`config.mk`:
```
export PLATFORM = asap7
export DESIGN_NAME = commit_fifo
export DESIGN_NICKNAME = d
export VERILOG_FILES = /design/src/rtl/commit_fifo.sv
export SDC_FILE = /design/constraint.sdc
export NUM_CORES = 1
export LEC_CHECK = 0
export BUFFER_PORTS_ARGS = -buffer_cell BUFx2_ASAP7_75t_R
export CORE_AREA = 2 2 24.5 24.7
export CORNER = BC
export CTS_BUF_LIST = BUFx4_ASAP7_75t_R BUFx8_ASAP7_75t_R
export DETAILED_ROUTE_END_ITERATION = 12
export DIE_AREA = 0 0 26.5 26.7
export GPL_TIMING_DRIVEN = 0
export SLEW_MARGIN = 20
export SYNTH_ARGS = -nofsm -noshare
export SYNTH_HDL_FRONTEND = slang
export SYNTH_SLANG_ARGS = --single-unit
```
`constraint.sdc`:
```
# times in ps, capacitances in fF
create_clock -name Clock -period 370 [get_ports Clock]
set_input_delay 18.5 -clock Clock [delete_from_list [all_inputs] [get_ports Clock]]
set_output_delay 18.5 -clock Clock [all_outputs]
set_load 10 [all_outputs]
```
`src/rtl/commit_fifo.sv`:
```
// commit_fifo: synchronous FIFO with extra pointer MSB telling full from empty
module commit_fifo #(
    parameter int DEPTH = 8,
    parameter int W = 37
) (
    input  logic         Clock,
    input  logic         Reset,
    input  logic         Push,
    input  logic         Pop,
    input  logic [W-1:0] PushData,
    output logic         Full,
    output logic         Empty,
    output logic [W-1:0] Head
);
    localparam int AW = $clog2(DEPTH);
    logic [W-1:0] mem [DEPTH];
    logic [AW:0] wrPtr, rdPtr;
    assign Empty = wrPtr == rdPtr;
    assign Full = (wrPtr[AW] != rdPtr[AW]) && (wrPtr[AW-1:0] == rdPtr[AW-1:0]);
    assign Head = mem[rdPtr[AW-1:0]];
    always_ff @(posedge Clock) begin
        if (Push) mem[wrPtr[AW-1:0]] <= PushData;
    end
    always_ff @(posedge Clock) begin
        if (Reset) begin
            wrPtr <= '0;
            rdPtr <= '0;
        end else begin
            if (Push) wrPtr <= wrPtr + 1'b1;
            if (Pop) rdPtr <= rdPtr + 1'b1;
        end
    end
endmodule

```
`asap7_excerpts/config.mk`:
```
# Some lines of asap7/config.mk
# A value set with ?= is a default, which the design's own settings replace.
export DONT_USE_CELLS          = *x1p*_ASAP7* *xp*_ASAP7*
export DONT_USE_CELLS          += SDF* ICG*
export IO_PLACER_H             ?= M4
export IO_PLACER_V             ?= M5
export PLACE_DENSITY ?= 0.60
export MIN_ROUTING_LAYER       ?= M2
export MIN_CLK_ROUTING_LAYER   ?= M4
export MAX_ROUTING_LAYER       ?= M7
```
`asap7_excerpts/tech.lef`:
```
# Some lines of asap7/lef/asap7_tech_1x_201209.lef
LAYER M1
  TYPE ROUTING ;
  DIRECTION VERTICAL ;
  PITCH 0.036 ;
  WIDTH 0.018 ;
END M1
LAYER M2
  TYPE ROUTING ;
  DIRECTION HORIZONTAL ;
  WIDTH 0.018 ;
  PITCH 0.045 0.036 ;
END M2
LAYER M3
  TYPE ROUTING ;
  DIRECTION VERTICAL ;
  PITCH 0.036 ;
  WIDTH 0.018 ;
END M3
LAYER M4
  TYPE ROUTING ;
  DIRECTION HORIZONTAL ;
  PITCH 0.048 ;
  WIDTH 0.024 ;
END M4
LAYER M5
  TYPE ROUTING ;
  DIRECTION VERTICAL ;
  PITCH 0.048 ;
  WIDTH 0.024 ;
END M5
LAYER M6
  TYPE ROUTING ;
  DIRECTION HORIZONTAL ;
  PITCH 0.064 ;
  WIDTH 0.032 ;
END M6
LAYER M7
  TYPE ROUTING ;
  DIRECTION VERTICAL ;
  PITCH 0.064 ;
  WIDTH 0.032 ;
  TYPE ROUTING ;
  DIRECTION VERTICAL ;
END M7
# Some lines of asap7/lef/asap7sc7p5t_28_R_1x_220121a.lef
SITE asap7sc7p5t
  CLASS CORE ;
  SIZE 0.054 BY 0.270 ;
END asap7sc7p5t
```
`asap7_excerpts/setRC.tcl`:
```
# Some lines of asap7/setRC.tcl
# kohm/um and fF/um, for estimates until the routed wires are extracted.
set_layer_rc -layer M2 -resistance 4.62311E-02 -capacitance 1.84542E-01
set_layer_rc -layer M3 -resistance 3.63251E-02 -capacitance 1.53955E-01
set_layer_rc -layer M4 -resistance 2.03083E-02 -capacitance 1.89434E-01
set_layer_rc -layer M5 -resistance 1.93005E-02 -capacitance 1.71593E-01
set_layer_rc -layer M6 -resistance 1.18619E-02 -capacitance 1.76146E-01
set_layer_rc -layer M7 -resistance 1.25311E-02 -capacitance 1.47030E-01
set_wire_rc -signal -resistance 3.23151E-02 -capacitance 1.73323E-01
set_wire_rc -clock -resistance 5.13971E-02 -capacitance 1.44549E-01
```
`asap7_excerpts/cells.lib`:
```
/* Parts of the Liberty data used for synthesis and timing (excerpt, values as in the source). It
   holds, for a selection of cell families, the type with the most instances after synthesis of run
   1. It also covers part of the worst setup path after layout of run 1. Some of that path's arcs
   have their delay table, with only the index points near the path's slews and loads. Of an arc's
   conditions, only those that set its delay on the path are kept. The other tables are samples, cut
   to their first index points. All files have the units and conditions of the first. Other cells,
   attributes and tables are omitted. */
/* asap7/lib/NLDM/asap7sc7p5t_AO_RVT_FF_nldm_211120.lib.gz */
library (asap7sc7p5t_AO_RVT_FF_nldm_211120) {
  delay_model : table_lookup;
  capacitive_load_unit (1,ff);
  leakage_power_unit : "1pW";
  time_unit : "1ps";
  voltage_unit : "1V";
  nom_temperature : 0;
  nom_voltage : 0.77;
  operating_conditions (PVT_0P77V_0C) {
    process : 1;
    temperature : 0;
    voltage : 0.77;
  }
  cell (AO21x1_ASAP7_75t_R) {
    area : 0.08748;
    leakage_power () {
      value : 82.0151;
    }
    pin (Y) {
      direction : output;
      function : "(A1 * A2) + (B)";
      max_capacitance : 46.08;
    }
    pin (A1) {
      direction : input;
      capacitance : 0.620008;
    }
    pin (A2) {
      direction : input;
      capacitance : 0.634173;
    }
    pin (B) {
      direction : input;
      capacitance : 0.634463;
    }
  }
}
/* asap7/lib/NLDM/asap7sc7p5t_INVBUF_RVT_FF_nldm_220122.lib.gz */
library (asap7sc7p5t_INVBUF_RVT_FF_nldm_211120) {
  lu_table_template (delay_template_7x7_x1) {
    variable_1 : input_net_transition;
    variable_2 : total_output_net_capacitance;
  }
  cell (BUFx2_ASAP7_75t_R) {
    area : 0.0729;
    pin (Y) {
      direction : output;
      function : "A";
      max_capacitance : 92.16;
      timing () {
        related_pin : "A";
        timing_sense : positive_unate;
        timing_type : combinational;
        cell_fall (delay_template_7x7_x1) {
          index_1 ("10, 20, 40, 80");
          index_2 ("2.88, 5.76, 11.52, 23.04");
          values ( \
            "17.2451, 21.0313, 27.9712, 41.4448", \
            "20.3794, 24.1683, 31.066, 44.5322", \
            "25.2633, 29.1814, 36.1697, 49.6531", \
            "32.0679, 36.0939, 43.2757, 56.7233" \
          );
        }
      }
    }
    pin (A) {
      direction : input;
      capacitance : 0.577042;
    }
  }
  cell (INVx1_ASAP7_75t_R) {
    area : 0.04374;
    leakage_power () {
      value : 32.6162;
    }
    pin (Y) {
      direction : output;
      function : "!A";
      max_capacitance : 46.08;
      timing () {
        related_pin : "A";
        timing_sense : negative_unate;
        timing_type : combinational;
        cell_rise (delay_template_7x7_x1) {
          index_1 ("20, 40, 80");
          index_2 ("1.44, 2.88");
          values ( \
            "11.5546, 16.0743", \
            "15.3862, 21.4407", \
            "20.7902, 28.861" \
          );
        }
      }
    }
    pin (A) {
      direction : input;
      capacitance : 0.683716;
    }
  }
}
/* asap7/lib/NLDM/asap7sc7p5t_OA_RVT_FF_nldm_211120.lib.gz */
library (asap7sc7p5t_OA_RVT_FF_nldm_211120) {
  lu_table_template (delay_template_7x7_x1) {
    variable_1 : input_net_transition;
    variable_2 : total_output_net_capacitance;
  }
  cell (OA211x2_ASAP7_75t_R) {
    area : 0.11664;
    pin (Y) {
      direction : output;
      function : "(A1 * B * C) + (A2 * B * C)";
      max_capacitance : 92.16;
      timing () {
        related_pin : "B";
        timing_sense : positive_unate;
        timing_type : combinational;
        when : "(A1 * A2 * C)";
        cell_fall (delay_template_7x7_x1) {
          index_1 ("20, 40");
          index_2 ("1.44, 2.88");
          values ( \
            "30.2822, 33.1619", \
            "37.2423, 40.0897" \
          );
        }
      }
    }
    pin (A1) {
      direction : input;
      capacitance : 0.541166;
    }
    pin (A2) {
      direction : input;
      capacitance : 0.570419;
    }
    pin (B) {
      direction : input;
      capacitance : 0.437017;
    }
    pin (C) {
      direction : input;
      capacitance : 0.447261;
    }
  }
}
/* asap7/lib/NLDM/asap7sc7p5t_SIMPLE_RVT_FF_nldm_211120.lib.gz */
library (asap7sc7p5t_SIMPLE_RVT_FF_nldm_250407) {
  lu_table_template (delay_template_7x7) {
    variable_1 : input_net_transition;
    variable_2 : total_output_net_capacitance;
  }
  power_lut_template (power_template_7x7) {
    variable_1 : input_transition_time;
    variable_2 : total_output_net_capacitance;
  }
  cell (NAND2x1_ASAP7_75t_R) {
    area : 0.08748;
    cell_leakage_power : 73.0228;
    leakage_power () {
      value : 73.0228;
    }
    pin (Y) {
      direction : output;
      function : "(!A) + (!B)";
      max_capacitance : 46.08;
    }
    pin (A) {
      direction : input;
      capacitance : 1.07898;
    }
    pin (B) {
      direction : input;
      capacitance : 1.08055;
    }
  }
  cell (NOR2x1_ASAP7_75t_R) {
    area : 0.08748;
    cell_leakage_power : 45.8729;
    leakage_power () {
      value : 45.8729;
    }
    pin (Y) {
      direction : output;
      function : "(!A * !B)";
      max_capacitance : 46.08;
      timing () {
        related_pin : "A";
        timing_sense : negative_unate;
        timing_type : combinational;
        cell_fall (delay_template_7x7) {
          index_1 ("5, 10, 20");
          index_2 ("5.76, 11.52, 23.04");
          values ( \
            "18.948, 32.341, 59.0431", \
            "20.5226, 33.9263, 60.629", \
            "23.7075, 37.1277, 63.8568" \
          );
        }
      }
      internal_power () {
        related_pin : "B";
        rise_power (power_template_7x7) {
          index_1 ("5, 10, 20");
          index_2 ("0.72, 1.44");
          values ( \
            "0.582777, 0.596245", \
            "0.567803, 0.578972", \
            "0.565157, 0.570824" \
          );
        }
      }
    }
    pin (A) {
      direction : input;
      capacitance : 1.08944;
    }
    pin (B) {
      direction : input;
      capacitance : 1.10419;
    }
  }
}
/* asap7/lib/NLDM/asap7sc7p5t_SEQ_RVT_FF_nldm_220123.lib */
library (asap7sc7p5t_SEQ_RVT_FF_nldm_220123) {
  lu_table_template (delay_template_7x7) {
    variable_1 : input_net_transition;
    variable_2 : total_output_net_capacitance;
  }
  power_lut_template (passive_power_template_7x1) {
    variable_1 : input_transition_time;
  }
  cell (DFFHQNx1_ASAP7_75t_R) {
    area : 0.2916;
    leakage_power () {
      value : 150.698;
    }
    pin (QN) {
      direction : output;
      function : "IQN";
      max_capacitance : 46.08;
      timing () {
        related_pin : "CLK";
        timing_sense : non_unate;
        timing_type : rising_edge;
        cell_fall (delay_template_7x7) {
          index_1 ("10, 20, 40");
          index_2 ("0.72, 1.44, 2.88, 5.76");
          values ( \
            "33.746, 37.3171, 43.095, 51.954", \
            "36.461, 40.0331, 45.8049, 54.6668", \
            "40.3932, 43.9543, 49.7248, 58.5865" \
          );
        }
      }
    }
    pin (CLK) {
      direction : input;
      capacitance : 0.52201;
      internal_power () {
        when : "(!D * !QN)";
        fall_power (passive_power_template_7x1) {
          index_1 ("5, 10, 20");
          values ( \
            "0.729938, 0.724046, 0.718802" \
          );
        }
      }
    }
    pin (D) {
      direction : input;
      capacitance : 0.62135;
    }
    ff (IQN,IQNN) {
      clocked_on : "CLK";
      next_state : "!D";
    }
  }
}
```
Cells and area after synthesis of run 1, for the excerpt's cell types --
Cells by type:
- DFFHQNx1 | count 307, area 89.521 um2
- NOR2x1 | count 260, area 22.745 um2
- AO21x1 | count 259, area 22.657 um2
- NAND2x1 | count 188, area 16.446 um2
- INVx1 | count 153, area 6.692 um2
- OA211x2 | count 148, area 17.263 um2
- BUFx2 | count 50, area 3.645 um2
- other types (16) | count 175, area 20.091 um2
- all cells | count 1540, area 199.061 um2

Worst setup path after layout of run 1, arc by arc --
Loads are pin plus wire capacitance. Wire resistance can move a delay away from a plain table lookup.
Start of the path: path type reg-to-output, clock arrival at the launching flip-flop 62.4 ps
Arc by arc:
- DFFHQNx1 | pins CLK to QN, transitions rise to fall, wire delay to the input 0.0 ps, slew at the input 10.9 ps, fanout 3, load 2.51 fF, arc delay 41.7 ps
- INVx1 | pins A to Y, transitions fall to rise, wire delay to the input 0.2 ps, slew at the input 23.3 ps, fanout 2, load 1.72 fF, arc delay 13.1 ps
- NOR2x1 | pins A to Y, transitions rise to fall, wire delay to the input 0.1 ps, slew at the input 16.3 ps, fanout 10, load 8.79 fF, arc delay 27.7 ps
- BUFx2 | pins A to Y, transitions fall to fall, wire delay to the input 4.3 ps, slew at the input 53.9 ps, fanout 10, load 7.17 fF, arc delay 31.5 ps
- OA211x2 | pins B to Y, transitions fall to fall, wire delay to the input 3.1 ps, slew at the input 26.0 ps, fanout 1, load 1.08 fF, arc delay 31.6 ps
- OR4x1 | pins C to Y, transitions fall to fall, wire delay to the input 0.1 ps, slew at the input 10.1 ps, fanout 1, load 1.12 fF, arc delay 27.5 ps
- BUFx2 | pins A to Y, transitions fall to fall, wire delay to the input 0.2 ps, slew at the input 12.0 ps, fanout 1, load 10.60 fF, arc delay 26.1 ps
End of the path: arrival time 272.0 ps, required time 351.5 ps, setup slack 79.5 ps

==> results by group, run 1 <==
Setup path
  • Worst setup SP type: flop
  • CP cell instances: INVx1, NOR2x1, BUFx2, OA211x2, OR4x1, BUFx2
  • Crit-path leading delay family: buffers and inverters
  • Worst Path Max Fanout: 10
  • Worst path most repeated cell: BUFx2
  • Kind of critical path: reg -> out
  • Worst reg2reg setup slack: 163 ps
  • Critical path endpoint category: output pin
  • Reg-to-Reg End: mem[7][9]$_DFFE_PP_
  • WP data required: 352 ps
  • CP bufs+invs: 3
  • Endpoint of the worst setup timing path: Head[20]
  • Worst r2r path cells: 6
  • Slowest CP cell: DFFHQNx1
  • Worst EP arrival: 272 ps
  • Reg-to-Reg Start: wrPtr[2]$_SDFFE_PP0P_
  • Max stage delay on crit path: 42 ps
  • Worst path depth: 6

Synthesis
  • Netlist Area Pre-Place: 199.1 um2
  • Flop and latch count out of synthesis: 307
  • Most used DFF post-synth: DFFHQNx1
  • Top post-synthesis cells by count: DFFHQNx1 (307), NOR2x1 (260), AO21x1 (259)
  • Synth warnings: 1
  • Top-area cell type share of the netlist area: 44.97%
  • Post-synth net total: 1581
  • Distinct cells, synth: 23
  • Ranking of synthesized cells by area: DFFHQNx1 (45%), NOR2x1 (11%), AO21x1 (11%), OA211x2 (8.7%), NAND2x1 (8.3%)
  • Dominant cell type by area after synthesis: DFFHQNx1
  • Post-synth ARST share: 0%
  • Seq/Total Area, Yosys: around 45%
  • Syn Inst Count: about 1500
  • Cell with the most instances after synthesis: DFFHQNx1
  • Mean Syn Cell Area: 0.1293 um2

Timing
  • Setup violators final: 0
  • Final Worst Setup Slack: 79.50 ps
  • FMAX: 3442 MHz
  • Rel. slew slack: 80.30%
  • Worst-Margin Slew: 63.05 ps
  • Final TNS setup: 0 ps
  • RSZ-0062 raised after global routing: no
  • Setup Skew: slightly below 3 ps
  • Post-layout min period: just under 300 ps
  • Final hold vios: 0
  • Period utilization: 78.51%
  • Final slew viol count: 0

Drt
  • Routed via count: 13950
  • DRT Wirelength: approximately 4.8 mm
  • Final ANT Viol Nets: 0
  • Remaining DRCs: 0
  • Vias per inst: a little over 7
  • Pre-antenna DRT Iters: 4
  • DR iter-0 viols: 345
  • Drt wl/cell: 2.454 um

Place
  • DP Worst Slack: 146.5 ps
  • Final Wtd Congestion: 0.5573
  • DP HPWL: 3.241 mm
  • IO Port Bufs: 78

GRT
  • M3 usage: 16.15%
  • M4 GRT Util: under 10%
  • M2 GRT Util: 19.29%
  • Global route total overflow: 0
  • First-pass GRT wire length: a little over 7 mm
  • Largest net degree at the start of global routing: 12
  • GRT busiest layer: M2
  • Number of global-route vias before repair: roughly 13000
  • Total Routing Usage GR: 8.068%

Clock network
  • Longest Clk Path Bufs: 3
  • Root Buffer Master: BUFx8
  • Post-CTS Repair Setup Buffers: 0
  • Clk sinks: 307
  • Reg clk slew, reported paths: 11 ps
  • CTS tree: done
  • H-tree levels: 2
  • Clock latency on the worst-skew pair: about 62 ps
  • Total CTS buffers: 37

Layout
  • # diodes: 0
  • Share of layout cells above drive strength 1: 31.50%
  • Fill count: between 2000 and 3000
  • NumNets Final: roughly 1800
  • Area Growth Syn to Fin: 13.61%

Floorplan
  • Die Span X: approximately 27 um
  • Row cnt: 83
  • Initial core utilization: 39.64%
  • Core area: between 500 and 600 um2
  • Die height: 26.70 um
  • Die footprint: 707.6 um2
  • I/O Pins: 80

Pwr
  • PwrDens: 17790 mW/mm2
  • Lkg Pwr: ~150 nW
  • Maximum vdd drop: between 3000 and 4000 uV

Outcome
  • Status: finished clean

Worst hold path
  • Class of the worst hold path: in -> reg

Job
  • Max-cap violation count: 0
-- report_power, final --
group	switching, W	internal [W]
clock network	0.000435	0.000563
registers	0.000216	0.00173
logic	0.000519	0.000556
-- layer usage --
layer	share of wire [%]	vias up	wire, um
M1	-	5523	-
M2	43	7703	2064
M3	47	623	2250
M4	7.5	99	359
M5	2.3	0	112
M6	0	0	0
M7	0	-	0
-- flip-flops by register name, summed over array words and instances, names as in the netlist, named ones only --
register,cells
mem,296
rdPtr,4
wrPtr,4
-- what timing repair did --
item | in CTS | in global routing
hold endpoints to repair | 306 | 0
hold buffers | 114 | 0
resized for setup | 0 | 0
-- metrics by stage --
stage	area [um2]	hold slack (ps)	power [W]	utilization [%]	std cells
5_1_grt	226.2	0.05716	0.004145	45.03	1950
6_report	226.2	2.502	0.004022	45.03	1950
3_5_place_dp	209.6	43.85	0.003019	41.73	1784
2_1_floorplan	199.1	22.08	0.002864	-	1540
4_1_cts	226.2	0.009312	0.004038	45.03	1950
3_3_place_gp	209.6	43.62	0.003012	41.73	1784
-- placed cells by master (no fill, tap or decap), drive strengths merged --
cell	netlist	final
XOR2	2	2
OA211	148	148
DFFHQN	307	307
OR4	39	39
OR5	1	1
INV	156	157
AO21	259	259
NOR2	260	260
OA21	39	39
BUF	111	354
AND4	7	7
NAND2	188	188
XNOR2	6	6
OR3	2	2
AND2	8	8
OR2	1	1
AND3	6	6
-- worst reg2reg max path, stage by stage, from the launching register on --
cell and delay [ps]:
DFFHQNx1 51, INVx1 23, AND4x1 32, BUFx6f 19, BUFx3 37, AO21x1 23, BUFx2 13
-- cells by family (layout without fill, tap and decap cells) --
family | Yosys count | count (layout) | share of synthesized area, %
DFF | 307 | 307 | 44.97
xor gates and xnor gates | 8 | 8 | 0.6445
AOI/OAI and AO/OA | 446 | 446 | 22.05
and+or+nand+nor | 512 | 512 | 22.85
buffers and inverters | 267 | 511 | 9.478
-- how the worst min path moves through the flow --
stage / start / to / slack [ps] / cells past startpoint
floorplan: PushData[10] / mem[1][10]$_DFFE_PP_ / 22 / 1
global placement: PushData[1] / mem[2][1]$_DFFE_PP_ / 44 / 2
detailed placement: PushData[23] / mem[0][23]$_DFFE_PP_ / 44 / 2
CTS: PushData[26] / mem[0][26]$_DFFE_PP_ / 0.009 / 4
global route: PushData[22] / mem[0][22]$_DFFE_PP_ / 0.06 / 4
finish: PushData[30] / mem[7][30]$_DFFE_PP_ / 3 / 4
-- cell type report --
| cell class | count | area, um2 | share of cell area (%) |
|---|---|---|---|
| multi-input cells | 966 | 90.67 | 40.09 |
| flip-flops and latches | 307 | 89.52 | 39.58 |
| repair buffers | 192 | 14.00 | 6.189 |
| plain buffers | 111 | 11.98 | 5.299 |
| clock buffers | 51 | 8.194 | 3.623 |
| inverters | 156 | 6.882 | 3.043 |
| well taps | 166 | 4.841 | 2.140 |
| clock inverters | 1 | 0.05832 | 0.02579 |
No activity file was read; power rests on OpenSTA's default activity.
==> inputs of run 2 (changes only) <==
clock period = 274 ps   (was 370 ps; I/O delays follow)
==> results by group, run 2 (synthesis results as in run 1) <==
GRT
  • First-pass GRT wire length: 7.272 mm (was 7.206 mm)
  • M2 GRT Util: 19.37% (was 19.29%)
  • GRT busiest layer: M2 (unchanged)
  • Global route total overflow: 0 (unchanged)
  • M4 GRT Util: 2.281% (was 2.259%)
  • M3 usage: 16.31% (was 16.15%)
  • Number of global-route vias before repair: 13240 (was 13010)
  • Total Routing Usage GR: 8.126% (was 8.068%)
  • Largest net degree at the start of global routing: 12 (unchanged)

Setup path
  • Worst Path Max Fanout: 7 (was 10)
  • Kind of critical path: reg -> out (unchanged)
  • Critical path endpoint category: output pin (unchanged)
  • Crit-path leading delay family: buffers and inverters (unchanged)
  • WP data required: 260 ps (was 352 ps)
  • Slowest CP cell: DFFHQNx1 (unchanged)
  • Worst EP arrival: 255 ps (was 272 ps)
  • Worst r2r path cells: 7 (was 6)
  • Worst reg2reg setup slack: 65 ps (was 163 ps)
  • Max stage delay on crit path: 47 ps (was 42 ps)
  • CP bufs+invs: 4 (was 3)
  • Worst path most repeated cell: BUFx6f (was BUFx2)
  • Worst path depth: 7 (was 6)
  • CP cell instances: BUFx6f, BUFx12f, BUFx6f, NAND2x1, OA211x2, OR4x1, BUFx6f (was INVx1, NOR2x1, BUFx2, OA211x2, OR4x1, BUFx2)
  • Reg-to-Reg End: mem[7][30]$_DFFE_PP_ (was mem[7][9]$_DFFE_PP_)
  • Worst setup SP type: flop (unchanged)
  • Reg-to-Reg Start: wrPtr[2]$_SDFFE_PP0P_ (unchanged)

Layout
  • Area Growth Syn to Fin: 18.19% (was 13.61%)
  • Most common cell after layout, fill and taps aside: DFFHQNx1 (unchanged)
  • Max FFs per register: 296 (unchanged)
  • Fill count: 2643 (was 2636)
  • # diodes: 0 (unchanged)
  • Share of layout cells above drive strength 1: 33.68% (was 31.50%)
  • Commonest non-fill, non-tap cells in the layout: DFFHQNx1 (305), AO21x1 (259), NOR2x1 (258) (was DFFHQNx1 (307), NOR2x1 (260), AO21x1 (259))
  • Finished Layout Cells: 2001 (was 1950)
  • NumNets Final: 1863 (was 1812)

Timing
  • Worst-Margin Slew: 45.20 ps (was 63.05 ps)
  • FMAX: approximately 3700 MHz
  • Setup Skew: 3.022 ps (was 2.982 ps)
  • Post-layout min period: roughly 270 ps
  • Rel. slew slack: 85.87% (was 80.30%)
  • RSZ-0062 raised after global routing: yes (was no)
  • Final slew viol count: 0 (unchanged)
  • Final hold vios: 0 (unchanged)
  • Setup violators final: 0 (unchanged)
  • Final Worst Setup Slack: 5.217 ps (was 79.50 ps)
  • Period utilization: a little over nine tenths

Drt
  • Drt wl/cell: 2.436 um (was 2.454 um)
  • DR iter-0 viols: 312 (was 345)
  • Pre-antenna DRT Iters: 4 (unchanged)
  • Final ANT Viol Nets: 0 (unchanged)
  • Remaining DRCs: 0 (unchanged)
  • Routed via count: 14210 (was 13950)
  • DRT Wirelength: 4.874 mm (was 4.786 mm)
  • Vias per inst: 7.102 (was 7.153)

Clock network
  • Total CTS buffers: 37 (unchanged)
  • Clk sinks: 307 (unchanged)
  • CTS tree: done (unchanged)
  • Reg clk slew, reported paths: 11 ps (about the same)
  • Root Buffer Master: BUFx8 (unchanged)
  • Longest Clk Path Bufs: 3 (unchanged)
  • H-tree levels: 2 (unchanged)
  • Clock latency on the worst-skew pair: 62 ps (about the same)

Floorplan
  • Core area: 502.2 um2 (unchanged)
  • Die footprint: 707.6 um2 (unchanged)
  • Die Span X: 26.50 um (unchanged)
  • Initial core utilization: 39.64% (unchanged)
  • Die height: 26.70 um (unchanged)
  • I/O Pins: 80 (unchanged)
  • Row cnt: 83 (unchanged)

Job
  • Max-cap violation count: 0 (unchanged)

Worst hold path
  • Class of the worst hold path: in -> reg (unchanged)
  • Cells on Worst Hold Path: 5 (was 4)
  • Hold Crit Start: Push (was PushData[30])
  • Hold Path Sink: wrPtr[1]$_SDFFE_PP0P_ (was mem[7][30]$_DFFE_PP_)

Place
  • Placed cells: 1784 (unchanged)
  • IO Port Bufs: 78 (unchanged)
  • DP Worst Slack: 55.31 ps (was 146.5 ps)
  • Final Wtd Congestion: 0.5573 (unchanged)
  • DP HPWL: 3.241 mm (unchanged)

Pwr
  • Lkg Pwr: 159.9 nW (was 148.1 nW)
  • Maximum vdd drop: 5254 uV (was 3803 uV)
  • PwrDens: 23680 mW/mm2 (was 17790 mW/mm2)

Outcome
  • Status: finished clean (unchanged)
## run 2: changes by cell type in the layout (fill, tap and decap cells not counted), sizes merged
cell  change
BUF      +51
## run 2: worst min-delay path: stages
cell and delay, ps:
BUFx2 10, BUFx3 15, INVx2 6, OR3x1 19, AND3x1 12
## run 2: metal layers
layer | up-vias | wire, um
M4 | 100 | 387
M7 | - | 0
M2 | 7838 | 2084
M3 | 648 | 2289
M1 | 5625 | -
M5 | 0 | 113
M6 | 0 | 0
## run 2: metrics by stage
step / cell area (um2) / total power [W] / util (%) / TNS [ps] / hold slack [ps]
6_report: 235.3 / 0.005572 / 46.85 / 0 / 4.406
5_1_grt: 235.3 / 0.005739 / 46.85 / -39.79 / 1.416
4_1_cts: 230.2 / 0.005503 / 45.85 / -43.84 / 0.5338
3_5_place_dp: 209.6 / 0.004077 / 41.73 / 0 / 39.05
3_3_place_gp: 209.6 / 0.004068 / 41.73 / 0 / 38.82
2_1_floorplan: 199.1 / 0.003867 / - / 0 / 17.28
## run 2: where the power goes
| part | total (W) | leakage [nW] | switching (W) | internal [W] |
|---|---|---|---|---|
| Combinational | 0.00159 | 109 | 0.000727 | 0.000864 |
| Clock | 0.00135 | 7.03 | 0.000588 | 0.000760 |
| Sequential | 0.00263 | 43.8 | 0.000293 | 0.00234 |
## run 2: area by class of cell
cell class / instances / area [um2] / share of cell area [%]
buffer: 111 / 14.29 / 6.073
sequential: 307 / 89.55 / 38.06
clock buffer: 51 / 8.194 / 3.483
clock inverter: 1 / 0.05832 / 0.02479
inverter: 156 / 6.896 / 2.931
multi-input combinational: 966 / 90.91 / 38.64
tap: 166 / 4.841 / 2.057
timing repair buffer: 243 / 20.54 / 8.731
## run 2: repair_timing
| item | CTS | global route |
|---|---|---|
| hold buffers | 156 | 0 |
| pin swaps | 0 | 24 |
| endpoints found under the hold margin | 307 | 0 |
| gates cloned | 0 | 6 |
| setup buffers | 2 | 1 |
| setup endpoints to repair | 37 | 37 |
| resized for setup | 46 | 132 |
## run 2: how the worst max path moves through the flow
stage               start  endpoint  slack (ps)
floorplan            flop   Head[5]          87
global placement     flop  Head[30]          56
detailed placement   flop  Head[30]          55
CTS                  flop  Head[29]          -4
global route         flop  Head[30]          -3
finish               flop  Head[36]           5
==> inputs of run 3 (changes only) <==
==> constraint.sdc (replaced) <==
# times in ps, capacitances in fF
create_clock -name Clock -period 274 [get_ports Clock]
set_input_delay 27.4 -clock Clock [delete_from_list [all_inputs] [get_ports Clock]]
set_output_delay 27.4 -clock Clock [all_outputs]
set_load 10 [all_outputs]
==> results by group, run 3 (synthesis results as in run 1) <==
GRT
  • M3 usage: 16.17% (was 16.31%)
  • First-pass GRT wire length: 7.205 mm (was 7.272 mm)
  • GRT busiest layer: M2 (unchanged)
  • M2 GRT Util: 19.34% (was 19.37%)
  • Largest net degree at the start of global routing: 12 (unchanged)
  • Total Routing Usage GR: 8.082% (was 8.126%)
  • Number of global-route vias before repair: 12890 (was 13240)
  • Global route total overflow: 0 (unchanged)
  • M4 GRT Util: 2.238% (was 2.281%)

Outcome
  • Status: complete, but fails checks (was finished clean)
  • Violated checks: setup timing

Floorplan
  • Die height: 26.70 um (unchanged)
  • Die footprint: 707.6 um2 (unchanged)
  • Initial core utilization: 39.64% (unchanged)
  • I/O Pins: 80 (unchanged)
  • Core area: 502.2 um2 (unchanged)
  • Die Span X: 26.50 um (unchanged)
  • Row cnt: 83 (unchanged)

Clock network
  • Clk sinks: 307 (unchanged)
  • H-tree levels: 2 (unchanged)
  • CTS tree: done (unchanged)
  • Root Buffer Master: BUFx8 (unchanged)
  • Reg clk slew, reported paths: 11 ps (about the same)
  • Longest Clk Path Bufs: 3 (unchanged)
  • Total CTS buffers: 37 (unchanged)
  • Clock latency on the worst-skew pair: 62 ps (about the same)

Drt
  • DRT Wirelength: 4.794 mm (was 4.874 mm)
  • Drt wl/cell: 2.494 um (was 2.436 um)
  • Final ANT Viol Nets: 0 (unchanged)
  • DR iter-0 viols: 326 (was 312)
  • Remaining DRCs: 0 (unchanged)
  • Routed via count: 13910 (was 14210)
  • Vias per inst: 7.236 (was 7.102)
  • Pre-antenna DRT Iters: 4 (unchanged)

Layout
  • Most common cell after layout, fill and taps aside: DFFHQNx1 (unchanged)
  • Share of layout cells above drive strength 1: 30.69% (was 33.68%)
  • Area Growth Syn to Fin: 14.55% (was 18.19%)
  • Commonest non-fill, non-tap cells in the layout: DFFHQNx1 (305), AO21x1 (259), NOR2x1 (258) (unchanged)
  • NumNets Final: 1784 (was 1863)
  • Max FFs per register: 296 (unchanged)
  • Final Core Density: 45.40% (was 46.85%)
  • # diodes: 0 (unchanged)
  • Finished Layout Cells: 1922 (was 2001)

Pwr
  • Maximum vdd drop: 5215 uV (was 5254 uV)
  • Lkg Pwr: 152.6 nW (was 159.9 nW)
  • PwrDens: 24060 mW/mm2 (was 23680 mW/mm2)

Timing
  • Final hold vios: 0 (unchanged)
  • Post-layout min period: 280.2 ps (was 268.8 ps)
  • Setup Skew: 2.929 ps (was 3.022 ps)
  • Final Worst Setup Slack: -6.212 ps (was 5.217 ps)
  • Rel. slew slack: 85.95% (was 85.87%)
  • Period utilization: 102.3% (was 98.10%)
  • Final slew viol count: 0 (unchanged)
  • Setup violators final: 36 (was 0)
  • FMAX: 3569 MHz (was 3720 MHz)
  • Hold Worst Slack: 5.365 ps (was 4.406 ps)
  • Final TNS setup: -102.2 ps (was 0 ps)
  • Worst-Margin Slew: 44.97 ps (was 45.20 ps)
  • RSZ-0062 raised after global routing: yes (unchanged)

Place
  • Final Wtd Congestion: 0.5573 (unchanged)
  • DP Worst Slack: 41.61 ps (was 55.31 ps)
  • Placed cells: 1784 (unchanged)
  • DP HPWL: 3.241 mm (unchanged)
  • IO Port Bufs: 78 (unchanged)

Setup path
  • Max stage delay on crit path: 40 ps (was 47 ps)
  • Crit-path leading delay family: buffers and inverters (unchanged)
  • Worst setup SP type: flop (unchanged)
  • Worst EP arrival: 253 ps (was 255 ps)
  • Kind of critical path: reg -> out (unchanged)
  • Slowest CP cell: DFFHQNx1 (unchanged)
  • CP bufs+invs: 4 (unchanged)
  • CP cell instances: BUFx6f, BUFx4f, BUFx3, OA211x2, OR4x1, BUFx3 (was BUFx6f, BUFx12f, BUFx6f, NAND2x1, OA211x2, OR4x1, BUFx6f)
  • WP data required: 247 ps (was 260 ps)
  • Worst path most repeated cell: BUFx3 (was BUFx6f)
  • Worst Path Max Fanout: 10 (was 7)
  • Critical path endpoint category: output pin (unchanged)

Worst hold path
  • Class of the worst hold path: in -> reg (unchanged)

Job
  • Max-cap violation count: 0 (unchanged)
## run 3: cell count changes in the layout (fill, tap and decap cells not counted), sizes merged
cell	before	now
BUF	405	326
## run 3: cell type report
type / instances / area (um2)
Buffer: 111 / 13.62
Clock buffer: 51 / 8.194
Clock inverter: 1 / 0.05832
Fill cell: 2616 / 274.2
Inverter: 156 / 6.896
Multi-Input combinational cell: 966 / 90.91
Sequential cell: 307 / 89.55
Tap cell: 166 / 4.841
Timing Repair Buffer: 164 / 13.95
## run 3: what timing repair did
item	CTS	global route
setup buffers	2	1
resized for setup	119	29
setup endpoints to repair	37	37
hold buffers	82	0
endpoints found under the hold margin	306	0
cloned	1	0
pin swaps	2	0
## run 3: worst paths after layout
path                                             from               endpoint  slack [ps]  cells after the start
worst max-delay path                             flop                Head[2]          -6                      6
worst min-delay path                            Reset  wrPtr[1]$_SDFFE_PP0P_           5                      4
worst max register to register  wrPtr[2]$_SDFFE_PP0P_   mem[7][21]$_DFFE_PP_          81                      5
worst min register to register   mem[5][29]$_DFFE_PP_   mem[5][29]$_DFFE_PP_          47                      2
## run 3: per-layer routing
layer	wire length (um)	part of all wire, %	vias to the layer above
M7	0	0	-
M6	0	0	0
M5	114	2.4	0
M4	355	7.4	106
M3	2251	47	637
M2	2072	43	7698
M1	-	-	5467
## run 3: stage by stage
stage / power [W] / area [um2]
3_5_place_dp: 0.004077 / 209.6
2_1_floorplan: 0.003867 / 199.1
3_3_place_gp: 0.004068 / 209.6
6_report: 0.005485 / 228.0
4_1_cts: 0.005486 / 227.1
5_1_grt: 0.005648 / 228.0
## run 3: worst reg2reg max path, stage by stage (launching register included)
cell and delay, ps:
DFFHQNx1 51, INVx1 23, AND4x1 32, BUFx6f 20
BUFx3 38, AO21x1 20
## run 3: power breakdown
group,leakage (nW),switching [W],internal [W]
clock network,7.03,0.000588,0.000760
logic,102,0.000708,0.000795
registers,43.8,0.000293,0.00234
total,153,0.00159,0.00390
